<file path="config.mk">
export PLATFORM = ihp-sg13g2
export DESIGN_NAME = eeprom_writer
export DESIGN_NICKNAME = d
export VERILOG_FILES = /design/src/rtl/eeprom_writer.sv
export SDC_FILE = /design/constraint.sdc
export NUM_CORES = 1
export LEC_CHECK = 0
export ABC_AREA = 1
export BUFFER_PORTS_ARGS = -buffer_cell sg13g2_buf_2
export CAP_MARGIN = 25
export CORE_UTILIZATION = 30
export CTS_CLUSTER_DIAMETER = 80
export DETAILED_ROUTE_END_ITERATION = 16
export GPL_TIMING_DRIVEN = 0
export SKIP_CTS_REPAIR_TIMING = 1
export SLEW_MARGIN = 0
export SYNTH_ARGS = -nofsm -noshare
export SYNTH_HDL_FRONTEND = slang
export SYNTH_SLANG_ARGS = --single-unit
</file>
<file path="constraint.sdc">
create_clock -name clock -period 2.1 [get_ports clock]
set_input_delay 0.21 -clock clock [delete_from_list [all_inputs] [get_ports clock]]
set_output_delay 0.21 -clock clock [all_outputs]
set_load 0.03 [all_outputs]
</file>
<file path="src/rtl/eeprom_writer.sv">
// rtl/eeprom_writer.sv - Copies a RAM address range into a paged parallel EEPROM.
// Three clocks per byte, then a full write-cycle wait after each page.
module eeprom_writer #(
  parameter logic [15:0] FIRST_ADDR         = 16'h0000,
  parameter logic [15:0] LAST_ADDR          = 16'h7FFF,
  parameter int          PAGE_BYTES         = 32,
  parameter int          WRITE_CYCLE_CLOCKS = 10000
) (
  input  logic        clock,
  input  logic        reset_n,
  input  logic        start,
  output logic [15:0] address,
  output logic        ram_cs_n,
  output logic        ram_oe_n,
  output logic        eeprom_cs_n,
  output logic        eeprom_we_n,
  output logic        busy,
  output logic        done
);

  localparam int              CNT_W     = $clog2(WRITE_CYCLE_CLOCKS + 1);
  localparam logic [CNT_W-1:0] WAIT_LAST = CNT_W'(WRITE_CYCLE_CLOCKS - 1);
  localparam logic [15:0]     PAGE_MASK = 16'(PAGE_BYTES - 1);

  typedef enum logic [2:0] {IDLE, SETUP, PULSE, HOLD, WAIT} state_t;

  state_t           state, next_state;
  logic [15:0]      next_address;
  logic [CNT_W-1:0] wait_cnt, next_wait_cnt;
  logic             last_page, next_last_page;
  logic             next_busy, next_done;
  logic             next_bus_on, next_we_on;

  always_comb begin
    next_state     = state;
    next_address   = address;
    next_wait_cnt  = wait_cnt;
    next_last_page = last_page;
    next_busy      = busy;
    next_done      = done;
    case (state)
      IDLE: begin
        if (start) begin
          next_address   = FIRST_ADDR;
          next_last_page = 1'b0;
          next_busy      = 1'b1;
          next_done      = 1'b0;
          next_state     = SETUP;
        end
      end
      SETUP: next_state = PULSE;
      PULSE: next_state = HOLD;
      HOLD: begin
        next_wait_cnt = '0;
        // The last address never increments, so LAST_ADDR=16'hFFFF cannot wrap.
        if (address == LAST_ADDR) begin
          next_last_page = 1'b1;
          next_state     = WAIT;
        end else begin
          next_address = address + 16'd1;
          if (((address + 16'd1) & PAGE_MASK) == 16'd0) next_state = WAIT;
          else                                          next_state = SETUP;
        end
      end
      WAIT: begin
        if (wait_cnt == WAIT_LAST) begin
          next_wait_cnt = '0;
          if (last_page) begin
            next_busy  = 1'b0;
            next_done  = 1'b1;
            next_state = IDLE;
          end else begin
            next_state = SETUP;
          end
        end else begin
          next_wait_cnt = wait_cnt + CNT_W'(1);
        end
      end
      default: next_state = IDLE;
    endcase
    // Strobes are registered from the next state so they line up with it.
    next_bus_on = (next_state == SETUP) || (next_state == PULSE) || (next_state == HOLD);
    next_we_on  = (next_state == PULSE);
  end

  always_ff @(posedge clock or negedge reset_n) begin
    if (!reset_n) begin
      state       <= IDLE;
      address     <= 16'h0000;
      wait_cnt    <= '0;
      last_page   <= 1'b0;
      busy        <= 1'b0;
      done        <= 1'b0;
      ram_cs_n    <= 1'b1;
      ram_oe_n    <= 1'b1;
      eeprom_cs_n <= 1'b1;
      eeprom_we_n <= 1'b1;
    end else begin
      state       <= next_state;
      address     <= next_address;
      wait_cnt    <= next_wait_cnt;
      last_page   <= next_last_page;
      busy        <= next_busy;
      done        <= next_done;
      ram_cs_n    <= ~next_bus_on;
      ram_oe_n    <= ~next_bus_on;
      eeprom_cs_n <= ~next_bus_on;
      eeprom_we_n <= ~next_we_on;
    end
  end

endmodule

</file>
==> impl_metrics.csv, run 1 <==
group,metric,value,unit
run_status,status,"finished, final reports clean",
floorplanning,taps,0,
floorplanning,core,0.0108,mm^2
yosys,synth_area,0.00341,mm^2
finish,stdcell_count,282,
worst_hold_path,hp-class,"in -> reg",
grt,grt_pass1_wl,9.70,mm
timing,hold_viol,0,
timing,setup_viol,0,
yosys,synth_area_leaders,"dfrbpq_1 (55%), nand2_1 (11%), inv_1 (6.4%)",
timing,grt_setup_unrepaired,"no",
drt,dr.pass1.iters,4,
drt,viasPerCell,5.60,
timing,fmax,530,MHz
timing,timing.final.ws_setup,212,ps
yosys,synth_top_area_share,0.545,
setup_path,startpoint_type,"flop",
yosys,synth_warnings,1,
finish,drive_gt1_frac,0.149,
run,cap_violations,0,
power_and_ir_drop,power,0.00129,W
grt,grt_overflow,0,
drt,drc,0,
clock_tree,clkLatencyLatePin,230,ps
yosys,synth_cells,232,
clock_tree,cts_max_level,3,
yosys,synth_cell_types,19,
drt,drt_iter0_markers,50,
yosys,synth_seq_cells,38,
grt,antenna_found_initial,0,
drt,routed_wl,5.94,mm
power_and_ir_drop,pwr-share-seq,0.740,
placed_design,dp_hpwl,4.50,mm
clock_tree,cts-root-buf,"buf_4",
floorplanning,fp.dieH,142,um
grt,grt_pass1_vias,1637,
finish,nets,285,
setup_path,worstSetupPathType,"reg -> reg",
floorplanning,ios,25,
placed_design,numPortBuffers,24,
yosys,synth_top_area_cell,"dfrbpq_1",
setup_path,cp_max_fo,8,
floorplanning,dieArea,0.0201,mm^2
setup_path,worstRegToRegCells,14,
yosys,synth_area_per_cell,14.7,um^2
yosys,synthesis.nets,235,
power_and_ir_drop,intPower,0.00112,W
timing,slew_violations,0,
drt,postRouteAntennaNets,0,
power_and_ir_drop,ir_worst_vdd,2840,uV
timing,drv_fanout,0,
clock_tree,clockBufferDepth,2,
setup_path,cp_data_required_time,2210,ps
timing,finalClockSkew,5.37,ps
floorplanning,initial_core_util,0.315,
drt,route.vias.total,1578,
timing,fin_crit_sh,0.899,
power_and_ir_drop,pwr-share-clk,0.250,
timing,slew_headroom,0.833,
worst_hold_path,whs_path_depth,3,
placed_design,preCtsSetupSlack,-34.2,ps
timing,worst_pin_slew,419,ps
finish,mostFrequentLayoutCells,"nand2_1 (51), inv_1 (42), dfrbpq_1 (38), buf_2 (26), nor2_1 (19)",
placed_design,globalplace.congestion,0.470,
drt,post_drt_wl_per_cell,21.1,um
finish,area_growth,14.0,%
placed_design,dp_cells,266,
power_and_ir_drop,powerDensity,332,mW/mm^2
setup_path,end_kind,"flop",
power_and_ir_drop,p_leak,445,nW
grt,track_usage,0.0442,
timing,min_period,1890,ps
grt,grt_max_degree,9,
finish,final_common_cell,"nand2_1",
yosys,seq_area_frac_synth,0.545,
finish,antenna_cells,0,
floorplanning,die_w,142,um
setup_path,arrival,2000,ps
clock_tree,cts-buffers-inserted,9,
floorplanning,rows,27,
clock_tree,cts_tree,"done",
power_and_ir_drop,p_sw_frac,0.134,
power_and_ir_drop,p_sw,0.000173,W
clock_tree,cts.clk_slew.worst_paths,40,ps
power_and_ir_drop,pwr-share-comb,0.010,
clock_tree,clkSinkCount,38,
cells in the mapped netlist:
cell type	count
nand2_1	51
inv_1	40
dfrbpq_1	38
nor2_1	19
nand3_1	17
a21oi_1	14
o21ai_1	12
nor3_1	10
nand2b_1	9
nand4_1	5
buf_1	3
nor3_2	3
a22oi_1	2
nand2_2	2
nand3b_1	2
nor4_1	2
and2_1	1
buf_8	1
xnor2_1	1
path summary, 6_finish.rpt:
check / startpoint / to / slack, ps
max: address[1]$_DFFE_PN0P_ / address[0]$_DFFE_PN0P_ / 210
min: start / busy$_DFFE_PN0P_ / 240
max reg2reg: address[1]$_DFFE_PN0P_ / address[0]$_DFFE_PN0P_ / 210
min reg2reg: state[1]$_DFF_PN0_ / eeprom_we_n$_DFF_PN1_ / 290
max in group asynchronous: reset_n / wait_cnt[6]$_DFFE_PN0P_ / 1170
min in group asynchronous: reset_n / wait_cnt[9]$_DFFE_PN0P_ / 340
state kept, by name, indices dropped and copies added, names as in the netlist:
| register | cells |
|---|---|
| address | 16 |
| busy | 1 |
| done | 1 |
| eeprom_cs_n | 1 |
| eeprom_we_n | 1 |
| last_page | 1 |
| state | 3 |
| wait_cnt | 14 |
power by group through the flow:
stage / clock network (W) / logic, W / registers [W]
after detailed placement: 0 / 0.0000138 / 0.000966
final: 0.000323 / 0.0000131 / 0.000954
after global placement: 0 / 0.0000105 / 0.000966
after CTS: 0.000338 / 0.0000138 / 0.000954
after global routing: 0.000367 / 0.0000150 / 0.000953
after floorplan: 0 / 0.0000000188 / 0.000966
per-stage QoR:
| stage | hold WS [ps] | cell area [um^2] | util | TNS, ps |
|---|---|---|---|---|
| 2_1_floorplan | 258 | 3410 | - | 0 |
| 3_3_place_gp | 271 | 3630 | 0.335 | 0 |
| 3_5_place_dp | 278 | 3700 | 0.342 | -208 |
| 4_1_cts | 237 | 3840 | 0.355 | -371 |
| 5_1_grt | 234 | 3890 | 0.359 | 0 |
| 6_report | 244 | 3890 | 0.359 | 0 |
area by class of cell:
type / count / area (um^2)
timing repair buffer: 39 / 337
sequential: 38 / 1860
clock buffer: 9 / 131
buffer: 4 / 45.4
fill: 717 / 6930
multi-input combinational: 150 / 1290
inverter: 40 / 218
clock inverter: 2 / 10.9
metal layers:
metal	up-vias	global-route usage	routed length (um)
Metal2	684	0.102	3040
Metal3	18	0.0772	2830
Metal1	876	-	-
Metal5	-	0	0
Metal4	0	0	82
kinds of logic after synthesis:
family,count (synthesis),share of synthesized area
xor gates and xnor gates,1,0.00425
buffers and inverters,44,0.0771
DFF,38,0.545
AOI/OAI and AO/OA,28,0.0755
and+or+nand+nor,121,0.298
worst max-delay path: stages (launching register included):
cell and delay [ps]:
dfrbpq_1 220, nand2_2 90, nor3_2 130, nand4_1 140, buf_2 120, nor3_2 90, nand4_1 130, buf_4 120
nor3_2 130, nand3_1 170, nand2_2 120, buf_8 100, buf_2 120, nand2_1 60, nand2_1 40
(Power assumes the default switching activity.)
==> run 2, diff against run 1 <==
Settings changed: GPL_TIMING_DRIVEN 0 to unset.
==> run 2 against run 1 <==
  * Register-to-register slack gained 20 ps
  * Routed wire length shrank 8.0%
  * Sequential share of layout area grew 0.77 points
  * Cell count shrank 1.8%
  * Critical path type unchanged
  * Highest routed layer unchanged
==> impl_metrics.csv, run 2 (synthesized netlist as in run 1, its figures left out) <==
group,metric,value,unit
floorplanning,fp.dieH,142,um
placed_design,numPortBuffers,24,
drt,route.metal4.wl,78,um
timing,fmax,535,MHz
setup_path,worstSetupPathType,"reg -> reg",
floorplanning,rows,27,
floorplanning,initial_core_util,0.315,
finish,design_area,0.00383,mm^2
drt,dr.pass1.iters,4,
drt,viasPerCell,5.47,
drt,routed_wl,5.47,mm
timing,grt_setup_unrepaired,"no",
drt,route.vias.total,1515,
worst_hold_path,hp-class,"in -> async",
clock_tree,cts.clk_slew.worst_paths,40,ps
setup_path,cpMostUsedCell,"nor3_2",
setup_path,cp_data_required_time,2210,ps
grt,track_usage,0.0407,
finish,final_common_cell,"nand2_1",
drt,wirelength_metal2,2.81,mm
setup_path,startpoint_type,"flop",
timing,worst_pin_slew,240,ps
timing,finalClockSkew,3.20,ps
grt,grt_pass1_wl,8.88,mm
drt,post_drt_wl_per_cell,19.7,um
timing,min_period,1870,ps
placed_design,dp_hpwl,4.20,mm
finish,antenna_cells,0,
drt,postRouteAntennaNets,0,
finish,reg_top3,"address (16), wait_cnt (14), state (3)",
placed_design,preCtsSetupSlack,168,ps
timing,setup_viol,0,
setup_path,arrival,1980,ps
clock_tree,cts_tree,"done",
power_and_ir_drop,p_leak,451,nW
drt,drt_iter0_markers,63,
drt,dr_wl_metal3,2.58,mm
finish,drive_gt1_frac,0.141,
setup_path,cpPeakStageDelay,220,ps
clock_tree,clkLatencyLatePin,220,ps
finish,mostFrequentLayoutCells,"nand2_1 (51), inv_1 (42), dfrbpq_1 (38), buf_2 (25), nor2_1 (19)",
setup_path,end_kind,"flop",
setup_path,cpMaxStageDelayCell,"dfrbpq_1",
finish,final_util,0.354,
clock_tree,cts_max_level,3,
grt,grt_max_degree,9,
grt,antenna_found_initial,0,
power_and_ir_drop,ir_worst_vdd,1940,uV
drt,drc,0,
run_status,status,"finished, final reports clean",
timing,slew_headroom,0.904,
power_and_ir_drop,powerDensity,335,mW/mm^2
timing,slew_violations,0,
run,cap_violations,0,
placed_design,post_dp_cell_area,0.00367,mm^2
floorplanning,taps,0,
floorplanning,ios,25,
clock_tree,cts-buffers-inserted,9,
clock_tree,clockBufferDepth,2,
floorplanning,dieArea,0.0201,mm^2
finish,area_growth,12.2,%
floorplanning,core,0.0108,mm^2
floorplanning,die_w,142,um
clock_tree,cts-root-buf,"buf_4",
timing,totalNegativeSetupSlack,0,ps
setup_path,cp_max_fo,8,
finish,nets,280,
finish,largest_reg_flops,16,
grt,grt_overflow,0,
setup_path,crit_chain,"nand2_2 > nor3_2 > nand4_1 > buf_2 > nor3_2 > nand4_1 > nor3_2 > nand3_1 > nand2_2 > buf_1 > nand2_1 > nand2_1",
timing,timing.hold.ws,201,ps
timing,fin_crit_sh,0.890,
timing,timing.final.ws_setup,232,ps
timing,drv_fanout,0,
clock_tree,clkSinkCount,38,
timing,hold_viol,0,
finish,top_register,"address",
placed_design,globalplace.congestion,0.472,
grt,grt_pass1_vias,1522,
## run 2: cell types whose count changed in the layout (fill, tap and decap cells not counted), sizes merged
cell and change:
buf -5
## run 2: critical path, delay by kind of cell (launching register included)
family | cells | cell delay, ps
flops | 1 | 220
simple gates | 10 | 1240
buf+inv | 2 | 290
## run 2: area by class of cell
| cell class | count | area (um^2) |
|---|---|---|
| Clock buffer | 9 | 131 |
| Clock inverter | 2 | 10.9 |
| Fill cell | 707 | 7000 |
| Inverter | 40 | 218 |
| Multi-Input combinational cell | 150 | 1290 |
| Sequential cell | 38 | 1860 |
| Timing Repair Buffer | 38 | 321 |
## run 2: report_power, final
part | total [W] | switching [W] | internal (W)
registers | 0.000955 | 0 | 0.000955
clock network | 0.000318 | 0.000158 | 0.000160
logic | 0.0000119 | 0.00000947 | 0.00000237
## run 2: final timing paths
kind	cells past startpoint	slack (ps)	from	end
setup / recovery	12	230	address[0]$_DFFE_PN0P_	address[2]$_DFFE_PN0P_
hold / removal	1	200	reset_n	state[0]$_DFF_PN0_
setup reg to reg	12	230	address[0]$_DFFE_PN0P_	address[2]$_DFFE_PN0P_
hold reg to reg	1	290	last_page$_DFFE_PN0P_	busy$_DFFE_PN0P_
max in group asynchronous	3	1350	reset_n	wait_cnt[7]$_DFFE_PN0P_
min in group clock	3	240	start	busy$_DFFE_PN0P_
## run 2: per-layer routing
| layer | part of all wire | vias up | GRT usage |
|---|---|---|---|
| Metal1 | - | 866 | - |
| Metal4 | 0.014 | 0 | 0 |
| Metal3 | 0.47 | 10 | 0.0722 |
| Metal5 | 0 | - | 0 |
| Metal2 | 0.51 | 639 | 0.0925 |
## run 2: per-stage QoR
step	std cells	power (W)
after floorplan	232	0.000966
after global placement	263	0.000978
after detailed placement	263	0.000978
after CTS	274	0.00129
after global routing	277	0.00133
final	277	0.00128
==> run 3, diff against run 2 <==
Settings changed: RECOVER_POWER set to 100.
==> run 3 against run 2 <==
  * Cell area is 1.1% lower
  * Routed wire length about the same
  * Fmax about the same
  * Critical path depth unchanged
  * Sequential share of layout area grew 0.56 points
  * Clock power is essentially flat
  * Die area is the same
  * First-iteration DRC count up 6.3%
==> impl_metrics.csv, run 3 (synthesized netlist as in run 1, its figures left out) <==
group,metric,value,unit
setup_path,crit_cells,12,
floorplanning,fp.dieH,142,um
finish,reg_top3,"address (16), wait_cnt (14), state (3)",
setup_path,end_kind,"flop",
setup_path,worstSetupPathType,"reg -> reg",
clock_tree,cts-buffers-inserted,9,
setup_path,cp_top_family,"simple AND/OR/NAND/NOR gates",
clock_tree,clkSinkCount,38,
clock_tree,cts_tree,"done",
clock_tree,clkLatencyLatePin,220,ps
setup_path,cp_data_required_time,2210,ps
finish,drive_gt1_frac,0.0542,
power_and_ir_drop,pwr-share-comb,0.009,
setup_path,critPathBufInv,2,
floorplanning,die_w,142,um
drt,route.vias.total,1510,
drt,route.metal4.wl,78,um
power_and_ir_drop,ir_worst_vdd,2590,uV
timing,timing.hold.ws,236,ps
finish,top_register,"address",
setup_path,worstRegToRegCells,12,
power_and_ir_drop,intPower,0.00112,W
timing,slew_violations,0,
setup_path,cpMostUsedCell,"nor3_2",
timing,finalClockSkew,3.30,ps
clock_tree,cts.clk_slew.worst_paths,40,ps
placed_design,globalplace.congestion,0.472,
drt,routed_wl,5.47,mm
clock_tree,cts_max_level,3,
power_and_ir_drop,powerDensity,339,mW/mm^2
drt,wirelength_metal2,2.81,mm
grt,grt_pass1_vias,1522,
grt,track_usage,0.0407,
placed_design,numPortBuffers,24,
timing,slew_headroom,0.900,
grt,grt_max_degree,9,
finish,antenna_cells,0,
run_status,status,"finished, final reports clean",
setup_path,arrival,1980,ps
placed_design,preCtsSetupSlack,168,ps
worst_hold_path,whs_path_depth,3,
drt,drt_iter0_markers,67,
drt,post_drt_wl_per_cell,19.8,um
setup_path,crit_chain,"nand2_2 > nor3_2 > nand4_1 > buf_1 > nor3_2 > nand4_1 > nor3_2 > nand3_1 > nand2_2 > buf_1 > nand2_1 > nand2_1",
clock_tree,clockBufferDepth,2,
finish,final_util,0.350,
drt,dr.pass1.iters,4,
finish,mostFrequentLayoutCells,"nand2_1 (51), inv_1 (42), dfrbpq_1 (38), buf_1 (37), nor2_1 (19)",
timing,worst_pin_slew,252,ps
placed_design,dp_hpwl,4.20,mm
timing,setup_viol,0,
setup_path,cp_max_fo,8,
finish,n_fill_cell,718,
grt,antenna_found_initial,0,
setup_path,cpMaxStageDelayCell,"dfrbpq_1",
power_and_ir_drop,pwr-share-clk,0.248,
finish,largest_reg_flops,16,
timing,grt_setup_unrepaired,"no",
floorplanning,dieArea,0.0201,mm^2
floorplanning,core,0.0108,mm^2
drt,drc,0,
power_and_ir_drop,p_sw_frac,0.130,
power_and_ir_drop,p_sw,0.000167,W
worst_hold_path,hp-class,"in -> reg",
timing,drv_fanout,0,
power_and_ir_drop,power,0.00128,W
timing,fmax,535,MHz
floorplanning,ios,25,
finish,area_growth,11.0,%
drt,postRouteAntennaNets,0,
drt,dr_wl_metal3,2.58,mm
timing,min_period,1870,ps
grt,grt_overflow,0,
timing,totalNegativeSetupSlack,0,ps
run,cap_violations,0,
timing,timing.final.ws_setup,232,ps
floorplanning,rows,27,
finish,nets,280,
grt,grt_pass1_wl,8.88,mm
setup_path,startpoint_type,"flop",
timing,hold_viol,0,
floorplanning,taps,0,
timing,fin_crit_sh,0.890,
power_and_ir_drop,p_leak,451,nW
clock_tree,cts-root-buf,"buf_4",
finish,final_common_cell,"nand2_1",
power_and_ir_drop,pwr-share-seq,0.743,
drt,viasPerCell,5.45,
floorplanning,initial_core_util,0.315,
setup_path,cpPeakStageDelay,220,ps
## run 3: cell types whose count changed in the layout (fill, tap and decap cells not counted)
cell,change
buf_1,+24
buf_2,-24
## run 3: per-layer routing
layer / vias to the layer above / global-route usage / share of wire
Metal5: - / 0 / 0
Metal4: 0 / 0 / 0.014
Metal1: 868 / - / -
Metal2: 632 / 0.0925 / 0.51
Metal3: 10 / 0.0722 / 0.47
## run 3: power by group through the flow
stage          clock network [W]  registers, W      logic, W
2_1_floorplan                  0      0.000966  0.0000000188
3_3_place_gp                   0      0.000966     0.0000122
3_5_place_dp                   0      0.000966     0.0000123
4_1_cts                 0.000328      0.000954     0.0000124
5_1_grt                 0.000359      0.000953     0.0000133
6_report                0.000318      0.000955     0.0000117
## run 3: tightest hold or removal path, delay by kind of cell
kind / cells / cell delay [ps]
buffers and inverters: 1 / 60
AOI/OAI and AO/OA: 1 / 80
and+or+nand+nor: 1 / 80
## run 3: metrics by stage
step | cells | area (um^2)
after floorplan | 232 | 3410
after global placement | 263 | 3670
after detailed placement | 263 | 3670
after CTS | 274 | 3810
after global routing | 277 | 3790
final | 277 | 3790
## run 3: path summary, 6_finish.rpt
kind                                           end                    from  slack (ps)
setup / recovery            address[2]$_DFFE_PN0P_  address[0]$_DFFE_PN0P_         230
hold reg to reg                   busy$_DFFE_PN0P_   last_page$_DFFE_PN0P_         290
max in group asynchronous  wait_cnt[7]$_DFFE_PN0P_                 reset_n        1290
min in group asynchronous       state[0]$_DFF_PN0_                 reset_n         260
setup reg to reg            address[2]$_DFFE_PN0P_  address[0]$_DFFE_PN0P_         230
hold / removal                    busy$_DFFE_PN0P_                   start         240
## run 3: cell type report
| class | count | area, um^2 | area share |
|---|---|---|---|
| multi-input combinational | 150 | 1290 | 0.340 |
| sequential | 38 | 1860 | 0.492 |
| clock inverter | 2 | 10.9 | 0.00287 |
| timing repair buffer | 38 | 278 | 0.0733 |
| clock buffer | 9 | 131 | 0.0345 |
| inverter | 40 | 218 | 0.0575 |
